==> config.mk <==
export PLATFORM = ihp-sg13g2
export DESIGN_NAME = alu_result_stage
export DESIGN_NICKNAME = d
export VERILOG_FILES = /design/src/rtl/alu_result_stage.sv
export SDC_FILE = /design/constraint.sdc
export NUM_CORES = 1
export LEC_CHECK = 0
export BUFFER_PORTS_ARGS = -buffer_cell sg13g2_buf_2
export CELL_PAD_IN_SITES_DETAIL_PLACEMENT = 0
export CELL_PAD_IN_SITES_GLOBAL_PLACEMENT = 2
export CORE_MARGIN = 25
export CORE_UTILIZATION = 27
export DETAILED_ROUTE_END_ITERATION = 8
export PLACE_DENSITY_LB_ADDON = 0.1
export SETUP_SLACK_MARGIN = 0.4
export SYNTH_ARGS = -nofsm -noshare
export SYNTH_HDL_FRONTEND = slang
export SYNTH_SLANG_ARGS = --single-unit
export TNS_END_PERCENT = 100
==> constraint.sdc <==
create_clock -name clk -period 1.5 [get_ports clk]
set_clock_uncertainty 0.05 [all_clocks]
set_input_delay 0.225 -clock clk [delete_from_list [all_inputs] [get_ports clk]]
set_output_delay 0.225 -clock clk [all_outputs]
set_load 0.01 [all_outputs]
==> src/rtl/alu_result_stage.sv <==
// alu_result_stage: opcode-selected result register with accumulator feedback,
// flags, sticky error, op counter and a one-entry valid/ready output buffer.
module alu_result_stage #(
   parameter int WIDTH = 16,
   parameter int CNT_W = 8
) (
   input  logic             clk,
   input  logic             rst_n,
   input  logic [WIDTH-1:0] not_res,
   input  logic [WIDTH-1:0] and_res,
   input  logic [WIDTH-1:0] or_res,
   input  logic [WIDTH-1:0] xor_res,
   input  logic [WIDTH-1:0] add_res,
   input  logic [WIDTH-1:0] sub_res,
   input  logic             add_carry,
   input  logic             sub_borrow,
   input  logic [2:0]       op,
   input  logic             in_valid,
   output logic             in_ready,
   output logic [WIDTH-1:0] result,
   output logic             flag_zero,
   output logic             flag_neg,
   output logic             flag_carry,
   output logic             err,
   output logic             out_valid,
   input  logic             out_ready,
   output logic [WIDTH-1:0] acc,
   output logic [CNT_W-1:0] op_count
);

   localparam logic [2:0] OP_NOP = 3'b000;
   localparam logic [2:0] OP_ADD = 3'b001;
   localparam logic [2:0] OP_SUB = 3'b010;
   localparam logic [2:0] OP_AND = 3'b011;
   localparam logic [2:0] OP_OR  = 3'b100;
   localparam logic [2:0] OP_XOR = 3'b101;
   localparam logic [2:0] OP_NOT = 3'b110;
   localparam logic [2:0] OP_CLR = 3'b111;

   typedef enum logic {EMPTY, FULL} state_t;

   state_t           state;
   state_t           state_nx;
   logic             accept;
   logic [WIDTH-1:0] sel;
   logic             carry_src;

   assign out_valid = (state == FULL);
   assign in_ready  = !out_valid || out_ready;
   assign accept    = in_valid && in_ready;

   always_comb begin
      sel       = '0;
      carry_src = 1'b0;
      unique case (op)
         OP_NOP: sel = acc;
         OP_ADD: begin
            sel       = add_res;
            carry_src = add_carry;
         end
         OP_SUB: begin
            sel       = sub_res;
            carry_src = sub_borrow;
         end
         OP_AND: sel = and_res;
         OP_OR:  sel = or_res;
         OP_XOR: sel = xor_res;
         OP_NOT: sel = not_res;
         OP_CLR: sel = '0;
         default: sel = '0;
      endcase
   end

   always_comb begin
      state_nx = state;
      unique case (state)
         EMPTY: if (accept) state_nx = FULL;
         FULL:  if (out_ready && !accept) state_nx = EMPTY;
         default: state_nx = EMPTY;
      endcase
   end

   always_ff @(posedge clk or negedge rst_n) begin
      if (!rst_n) state <= EMPTY;
      else        state <= state_nx;
   end

   // acc/result only move on accept, so a stalled beat stays bit-stable
   always_ff @(posedge clk or negedge rst_n) begin
      if (!rst_n) begin
         acc        <= '0;
         result     <= '0;
         flag_zero  <= 1'b0;
         flag_neg   <= 1'b0;
         flag_carry <= 1'b0;
         err        <= 1'b0;
         op_count   <= '0;
      end else if (accept) begin
         acc        <= sel;
         result     <= sel;
         flag_zero  <= (sel == '0);
         flag_neg   <= sel[WIDTH-1];
         flag_carry <= carry_src;
         if (op == OP_CLR) err <= 1'b0;
         else if (carry_src) err <= 1'b1;
         op_count   <= op_count + CNT_W'(1);
      end
   end

endmodule

# After elaboration in Yosys (flattened, before gate mapping)
# Index checks and enable logic that the tools add are counted.
# totals
out_inout_bits	46
reg_bits	29
in_bits	105
word_cells	32
# classes
reduce_logical	9
mux	7
addsub	1
n_bitwise	1
eq_ne	7
# ops
operator	count
16-bit case mux with 8 select lines	1
16-bit zero test	1
3-bit equality test, second input constant	4
8-bit by 1-bit adder with 8-bit output, second input constant	1
3-bit by 2-bit equality test with 1-bit output, second input constant	2
1-bit 2-to-1 mux	4
1-bit case mux with 2 select lines	2
3-bit by 1-bit equality test with 1-bit output, second input constant	1
3-bit zero test	1
1-bit logical AND	2
1-bit zero test	2
2-bit AND reduction	1
2-bit nonzero test	1
1-bit logical OR	1
1-bit inverter	1

# Logic depth before layout (Yosys ltp)
# Gate-level depths: netlist (run 1).
# logic_depth
ltp_word	7
mapped_depth	8
mapped_depth_nobuf	6

# Least setup slack after synthesis (run 1)
# No wires, ideal clock.
# synth_path
path_type	input-to-reg
start	input op[1]
end	register flag_zero
t_arrival_ps	1090
setup_slack_ps	230
required_ps	1321
stages	7
setup_ps	129
path_buffers	2
path_cell_list	buf_4 -> buf_8 -> mux2_1 -> mux4_1 -> nor4_1 -> nand4_1 -> o21ai_1
# synth_via
elab_chain_cells	3
word_cells_on_any_way	10
classes_between	7 x eq/ne; 1 x mux; 2 x reduce/logical
# synth_lines
element	line	source
start: declaration	17	input logic [2:0] op,
3-bit equality test, or another cell as far along	55	unique case (op)
16-bit case mux with 8 select lines (*)	55	
16-bit zero test (*)	101	flag_zero <= (sel == '0);
end signal: assignment	101	
end: declaration	21	output logic flag_zero,
# Every way passes the cells marked *; elsewhere a longest branch is shown, timed or not.
# A chain may end at the register's enable or synchronous reset.

# Final worst setup path (run 1)
# layout_path
start	input op[0]
end	register flag_zero
# Same word-level chain as after synthesis.

==> impl_metrics.prom, run 1 <==
# TYPE chip_impl_metric gauge
chip_impl_metric{name="ys_seq_area_share",unit="%"} 34.54
chip_impl_metric{name="drt-initial-drc-count",unit=""} 76
chip_impl_metric{name="postRouteAntennaNets",unit=""} 0
chip_impl_metric{name="rrSetupSlack",unit="ns"} 0.27
chip_impl_metric{name="worst_slew_margin_rel",unit="%"} 89.33
chip_impl_metric{name="finalSetupViolations",unit=""} 0
chip_impl_metric{name="fillCellCount",unit=""} 911
chip_impl_metric{name="vias_in_the_first_global_route",unit=""} 2734
chip_impl_metric{name="crit_arrival",unit="ns"} 1.26
chip_impl_metric{name="finalCritPeriodShare",unit="%"} 82.54
chip_impl_metric{name="hold_viol_final",unit=""} 0
chip_impl_metric{name="pins_over_their_fanout_limit",unit=""} 0
chip_impl_metric{name="dieWidth",unit="um"} 171.3
chip_impl_metric{name="overall_via_count_from_detail_route",unit=""} 2385
chip_impl_metric{name="largest_net_degree_at_the_start_of_global_routing",unit=""} 9
chip_impl_metric{name="yosysWarnings",unit=""} 1
chip_impl_metric{name="grt_first_pass_wirelength",unit="mm"} 20.02
chip_impl_info{name="clk_root_buffer_cell",value="buf_4"} 1
chip_impl_metric{name="routed_via_density",unit=""} 5.324
chip_impl_info{name="layout.cells.most_common_list",value="buf_2, buf_1, mux2_1"} 1
chip_impl_metric{name="layout-drive-gt1-share",unit="%"} 44.42
chip_impl_metric{name="wl_metal2",unit="mm"} 7.019
chip_impl_info{name="synth.largest_area_cell",value="dfrbpq_1"} 1
chip_impl_info{name="timing.critical_path.to_type",value="register"} 1
chip_impl_metric{name="routabilityCongestion",unit=""} 0.5906
chip_impl_metric{name="synth_cell_types",unit=""} 29
chip_impl_metric{name="drtPass1Iterations",unit=""} 6
chip_impl_metric{name="post_syn_instances",unit=""} 243
chip_impl_metric{name="required",unit="ns"} 1.53
chip_impl_info{name="critical_path.startpoint_type",value="input port"} 1
chip_impl_metric{name="tritoncts_buffers",unit=""} 5
chip_impl_metric{name="syn-mean-instance-area",unit="um^2"} 16.34
chip_impl_metric{name="dr_wl_metal4",unit="um"} 39
chip_impl_metric{name="clock_latency",unit="ns"} 0.19
chip_impl_metric{name="hold_depth",unit=""} 2
chip_impl_metric{name="routed_wl",unit="mm"} 14.17
chip_impl_metric{name="post-place-cells",unit=""} 420
chip_impl_info{name="path_type_of_the_worst_min_delay_path",value="input port to register"} 1
chip_impl_info{name="worst-setup-path-type",value="input port to register"} 1
chip_impl_metric{name="synth_to_final_area_change",unit="%"} 55.78
chip_impl_metric{name="nets",unit=""} 555
chip_impl_metric{name="yosysTopAreaCellShare",unit="%"} 34.54
chip_impl_info{name="synth_area_leaders",value="dfrbpq_1, mux2_1, mux4_1, o21ai_1, buf_1"} 1
chip_impl_metric{name="power.density_cell_area",unit="nW/um^2"} 391.4
chip_impl_info{name="hp-start",value="in_valid"} 1
chip_impl_metric{name="max_slew.worst_pin.slew",unit="ns"} 0.2674
chip_impl_info{name="layout.cells.most_common",value="buf_2"} 1
chip_impl_metric{name="wl_metal3",unit="mm"} 7.108
chip_impl_metric{name="post-layout-total-power",unit="mW"} 2.422
chip_impl_metric{name="netlist_area_before_placement",unit="um^2"} 3972
chip_impl_info{name="regToRegEndpoint",value="flag_zero"} 1
chip_impl_metric{name="die_area",unit="um^2"} 29340
chip_impl_metric{name="fin_setup_tns",unit="ns"} 0
chip_impl_metric{name="core_area",unit="um^2"} 14120
chip_impl_metric{name="num_antenna_cells",unit=""} 0
chip_impl_metric{name="post_drt_wl_per_cell",unit="um"} 31.62
chip_impl_metric{name="die_height",unit="um"} 171.3
chip_impl_metric{name="hpwl",unit="mm"} 12.17
chip_impl_metric{name="number_of_tapcells",unit=""} 0
chip_impl_metric{name="cts.sink_count",unit=""} 28
chip_impl_metric{name="critical_path.max_fanout",unit=""} 8
chip_impl_info{name="tritoncts",value="built"} 1
chip_impl_metric{name="antenna_found_initial",unit=""} 0
chip_impl_metric{name="ys_ff_latch",unit=""} 28
chip_impl_metric{name="max_root_sink_buffers",unit=""} 2
chip_impl_metric{name="finalWorstPathRequiredPeriod",unit="ns"} 1.238
chip_impl_metric{name="drv_slew",unit=""} 0
chip_impl_metric{name="worst_hold_margin",unit="ns"} 0.1506
chip_impl_info{name="status",value="completed"} 1
chip_impl_metric{name="rows",unit=""} 31
chip_impl_info{name="rsz0062_at_grt",value="true"} 1
chip_impl_metric{name="clock_tree.htree_level_count",unit=""} 2
chip_impl_metric{name="post-route-drc-count",unit=""} 0
chip_impl_info{name="crit_path_start",value="op[0]"} 1
chip_impl_metric{name="overflow",unit=""} 0
chip_impl_metric{name="power.ir.vdd_worst",unit="V"} 0.006554
chip_impl_metric{name="synth_fp_nets",unit=""} 348
chip_impl_metric{name="timing.reg2reg.worst_path_depth",unit=""} 6
chip_impl_metric{name="total_leakage_power",unit="nW"} 535.5
chip_impl_info{name="startpoint_of_the_most_critical_register_to_register_path",value="flag_neg"} 1
chip_impl_metric{name="final-instance-count-excl-fill",unit=""} 448
chip_impl_metric{name="post-route-util",unit="%"} 43.82
chip_impl_info{name="min_delay_worst_endpoint",value="out_valid"} 1
chip_impl_metric{name="grt_usage",unit="%"} 6.369
chip_impl_metric{name="port_buffers",unit=""} 150
chip_impl_metric{name="cap_violations",unit=""} 0
chip_impl_metric{name="ioPinCount",unit=""} 151
chip_impl_metric{name="clk_pin_slew",unit="ns"} 0.06
chip_impl_metric{name="starting_density_of_the_core",unit="%"} 28.13
chip_impl_metric{name="fmaxAchievable",unit="MHz"} 807.7
through the flow:
stage | area [um^2] | setup slack [ns]
after floorplan | 4023 | 0.2583
after global placement | 5577 | 0.0003632
after detailed placement | 5577 | -0.04930
after CTS | 6029 | 0.2862
after global routing | 6187 | 0.1869
final | 6187 | 0.2619
critical path, cell delays in order:
cell and delay [ns]:
buf_16 0.06, buf_16 0.07, mux2_1 0.15, a21o_1 0.11, a221oi_1 0.20, and4_1 0.20, nand4_1 0.13, o21ai_1 0.12
logic make-up after synthesis:
group / Yosys count / share of synthesized area (%)
flip-flops: 28 / 34.54
AND/OR/NAND/NOR: 72 / 16.27
AO/OA/AOI/OAI: 54 / 14.33
multiplexers: 42 / 22.20
XOR/XNOR: 8 / 2.924
buffers and inverters: 39 / 9.732
report_power, final:
group,switching (mW),internal [mW]
logic,0.335,0.474
clock network,0.170,0.124
registers,0.100,1.22
worst max-delay path by stage:
stage | endpoint | slack [ns] | cells past startpoint
after floorplan | flag_zero | 0.26 | 8
after global placement | flag_zero | 0.0004 | 8
after detailed placement | flag_zero | -0.05 | 9
after CTS | flag_zero | 0.29 | 5
after global routing | flag_zero | 0.19 | 6
final | flag_zero | 0.26 | 8
state kept, by name (all words and copies together), names as in the netlist:
signal      count
err             1
acc            15
flag_carry      1
out_valid       1
flag_neg        1
op_count        8
flag_zero       1
synth_stat cells:
master and count:
or3_1 2, buf_1 21, nand2_1 19, buf_16 1, a221oi_1 9, nand2b_1 8, and2_1 6, xnor2_1 6
dfrbpq_1 28, nand3_1 5, nor2b_1 10, mux2_1 36, buf_8 1, a21o_1 2, and3_1 2, mux4_1 6
nand3b_1 2, nor4_1 1, a22oi_1 13, xor2_1 2, buf_2 4, nor3_1 5, nand4_1 3, o21ai_1 19
inv_1 5, nor2_1 7, and4_1 2, buf_4 7, a21oi_1 11
cell type report:
type                            count  area, um^2  area share, %
Inverter                            5       30.84         0.4985
Sequential cell                    28        1379          22.29
Timing Repair Buffer              234        2449          39.59
Clock buffer                        5       72.58          1.173
Multi-Input combinational cell    176        2255          36.45
layer usage:
metal	vias to the layer above	part of all wire [%]	track usage [%]
Metal1	1309	-	-
Metal3	10	50	11.56
Metal2	1066	50	14.15
Metal5	-	0	0
Metal4	0	0.28	0
what timing repair did:
item / 4_1_cts / 5_1_grt
hold buffers: 0 / 0
setup buffers: 17 / 6
pin swaps: 15 / 11
gates resized for setup: 30 / 19
endpoints found under the setup margin: 7 / 17
(Power assumes the default switching activity.)
==> run 2, diff against run 1 <==
Settings changed: CORE_UTILIZATION 27 to 24.
Clock period 1.5 ns to 1 ns, I/O delays scaled along.
==> run 2 against run 1 <==
Compared with the run above:
- the flow now finishes with violations (negative setup slack)
- critical path type is now register to register
- wire length increased by 9.8%
- clock power up 64%
- largest cell class unchanged
- clock-buffer cell count up 3
==> impl_metrics.prom, run 2 (synthesis gave the netlist of run 1 again) <==
# TYPE chip_impl_metric gauge
chip_impl_metric{name="grt_usage",unit="%"} 6.381
chip_impl_metric{name="finalSetupViolations",unit=""} 3
chip_impl_info{name="startpoint_of_the_most_critical_register_to_register_path",value="flag_neg"} 1
chip_impl_info{name="status",value="finished with violations"} 1
chip_impl_metric{name="core_area",unit="um^2"} 15990
chip_impl_info{name="rsz0062_at_grt",value="true"} 1
chip_impl_metric{name="hold_viol_final",unit=""} 0
chip_impl_info{name="critical_path.startpoint_type",value="register"} 1
chip_impl_info{name="crit_path_end",value="flag_zero"} 1
chip_impl_metric{name="clock_latency",unit="ns"} 0.20
chip_impl_metric{name="post-place-cells",unit=""} 453
chip_impl_info{name="largest-register",value="acc"} 1
chip_impl_metric{name="routabilityCongestion",unit=""} 0.5640
chip_impl_metric{name="sequential_cell_area",unit="um^2"} 1415
chip_impl_metric{name="antenna_found_initial",unit=""} 0
chip_impl_metric{name="overflow",unit=""} 0
chip_impl_metric{name="tritoncts_buffers",unit=""} 5
chip_impl_metric{name="total_leakage_power",unit="nW"} 588.6
chip_impl_metric{name="die_area",unit="um^2"} 31910
chip_impl_metric{name="vias_in_the_first_global_route",unit=""} 2855
chip_impl_metric{name="max_root_sink_buffers",unit=""} 2
chip_impl_metric{name="post-route-worst-setup-slack",unit="ns"} -0.1887
chip_impl_metric{name="layout-drive-gt1-share",unit="%"} 53.47
chip_impl_metric{name="post_drt_wl_per_cell",unit="um"} 30.80
chip_impl_info{name="layout.cells.most_common",value="buf_2"} 1
chip_impl_metric{name="drt-initial-drc-count",unit=""} 91
chip_impl_metric{name="ioPinCount",unit=""} 151
chip_impl_metric{name="hpwl",unit="mm"} 12.94
chip_impl_metric{name="wl_metal2",unit="mm"} 8.430
chip_impl_metric{name="cts_hold_buf",unit=""} 0
chip_impl_metric{name="finalCritPeriodShare",unit="%"} 118.9
chip_impl_info{name="clk_root_buffer_cell",value="buf_4"} 1
chip_impl_metric{name="flip_flop_count_of_the_largest_register_all_copies_and_words_added",unit=""} 15
chip_impl_metric{name="required",unit="ns"} 1.03
chip_impl_metric{name="clk_pin_slew",unit="ns"} 0.06
chip_impl_metric{name="num_antenna_cells",unit=""} 0
chip_impl_metric{name="dr_wl_metal4",unit="um"} 67
chip_impl_metric{name="power.density_cell_area",unit="nW/um^2"} 598.0
chip_impl_metric{name="rrSetupSlack",unit="ns"} -0.19
chip_impl_info{name="path_type_of_the_worst_min_delay_path",value="input port to register"} 1
chip_impl_metric{name="post-route-drc-count",unit=""} 0
chip_impl_metric{name="synth_to_final_area_change",unit="%"} 103.4
chip_impl_info{name="crit_path_start",value="flag_neg"} 1
chip_impl_metric{name="power.ir.vdd_worst",unit="V"} 0.006460
chip_impl_info{name="biggestRegsByFlops",value="acc x15, op_count x8"} 1
chip_impl_metric{name="dieWidth",unit="um"} 178.6
chip_impl_metric{name="fmaxAchievable",unit="MHz"} 841.3
chip_impl_metric{name="finalWorstPathRequiredPeriod",unit="ns"} 1.189
chip_impl_metric{name="wl_metal3",unit="mm"} 7.057
chip_impl_metric{name="routed_wl",unit="mm"} 15.56
chip_impl_metric{name="cap_violations",unit=""} 0
chip_impl_metric{name="rows",unit=""} 33
chip_impl_info{name="hp-start",value="in_valid"} 1
chip_impl_metric{name="max_slew.worst_pin.slew",unit="ns"} 0.2494
chip_impl_metric{name="number_of_tapcells",unit=""} 0
chip_impl_info{name="regToRegEndpoint",value="flag_zero"} 1
chip_impl_metric{name="port_buffers",unit=""} 150
chip_impl_metric{name="final-instance-count-excl-fill",unit=""} 505
chip_impl_metric{name="postRouteAntennaNets",unit=""} 0
chip_impl_metric{name="clock_tree.htree_level_count",unit=""} 2
chip_impl_metric{name="critical_path.max_fanout",unit=""} 2
chip_impl_metric{name="nets",unit=""} 609
chip_impl_metric{name="multi_input_area",unit="um^2"} 2301
chip_impl_metric{name="timing.reg2reg.worst_path_depth",unit=""} 6
chip_impl_metric{name="starting_density_of_the_core",unit="%"} 24.84
chip_impl_info{name="worst-setup-path-type",value="register to register"} 1
chip_impl_metric{name="pins_over_their_fanout_limit",unit=""} 0
chip_impl_metric{name="fillCellCount",unit=""} 936
chip_impl_info{name="layout.cells.most_common_list",value="buf_2, buf_8, buf_1"} 1
chip_impl_metric{name="crit_arrival",unit="ns"} 1.21
chip_impl_metric{name="drtPass1Iterations",unit=""} 4
chip_impl_metric{name="drv_slew",unit=""} 0
chip_impl_metric{name="largest_net_degree_at_the_start_of_global_routing",unit=""} 9
chip_impl_metric{name="grt_first_pass_wirelength",unit="mm"} 21.64
chip_impl_metric{name="post-layout-total-power",unit="mW"} 4.831
chip_impl_metric{name="cts.sink_count",unit=""} 28
chip_impl_metric{name="worst_slew_margin_rel",unit="%"} 90.05
chip_impl_metric{name="die_height",unit="um"} 178.6
chip_impl_info{name="failed_checks",value="negative setup slack"} 1
chip_impl_info{name="timing.critical_path.to_type",value="register"} 1
chip_impl_metric{name="overall_via_count_from_detail_route",unit=""} 2607
chip_impl_metric{name="routed_via_density",unit=""} 5.162
chip_impl_info{name="tritoncts",value="built"} 1
run 2: cell types whose count changed in the layout (fill, tap and decap cells not counted), moves of 3 or more:
| cell | before | now |
|---|---|---|
| buf_8 | 9 | 86 |
| buf_2 | 161 | 117 |
| dfrbpq_1 | 24 | 4 |
| dfrbpq_2 | 4 | 24 |
| buf_1 | 55 | 72 |
| buf_16 | 8 | 13 |
| a21oi_1 | 11 | 8 |
| a21oi_2 | 0 | 3 |
| nand2_1 | 19 | 16 |
| nand2_2 | 0 | 3 |
run 2: per-stage QoR:
step	setup slack, ns	utilization (%)	area (um^2)	TNS (ns)	hold slack, ns
global placement	-0.4189	37.37	5975	-3.899	0.2109
finish	-0.1887	50.53	8078	-0.2386	0.07433
CTS	-0.1696	47.84	7648	-0.3383	0.06627
detailed placement	-0.4650	37.37	5975	-4.251	0.2109
global route	-0.2540	50.53	8078	-0.5589	0.06191
floorplan	-0.1667	-	4189	-0.3128	0.1968
run 2: metal layers:
layer | global-route usage, % | part of all wire, % | vias to the layer above
Metal1 | - | - | 1428
Metal4 | 0 | 0.43 | 0
Metal2 | 15.48 | 54 | 1165
Metal3 | 10.57 | 45 | 14
Metal5 | 0 | 0 | -
run 2: worst min-delay path by stage:
stage                             end  slack [ns]  cells past startpoint
after CTS                   out_valid        0.07                      2
after global placement    op_count[7]        0.21                      1
final                       out_valid        0.07                      2
after floorplan                acc[0]        0.20                      0
after detailed placement  op_count[7]        0.21                      1
after global routing        out_valid        0.06                      2
run 2: final cells by class:
class	count	share of cell area, %
flip-flops and latches	28	17.52
inverters	5	0.5391
clock buffers	8	1.168
repair buffers	288	52.29
multi-input cells	176	28.48
run 2: timing repair:
item,in CTS,in global routing
pin swaps,21,22
endpoints found under the setup margin,73,74
setup buffers,28,16
resized for setup,147,36
gates cloned,0,0
run 2: worst max-delay path, cell delays in order (launching register included):
cell and delay, ns:
dfrbpq_2 0.20, mux2_1 0.12, a21o_1 0.11, a221oi_1 0.14, and4_1 0.19, nand4_1 0.12
o21ai_1 0.11
run 2: power breakdown:
part	total, mW	switching [mW]	internal [mW]
registers	1.98	0.112	1.86
clock network	0.483	0.263	0.219
logic	2.37	0.745	1.63
total	4.83	1.12	3.71
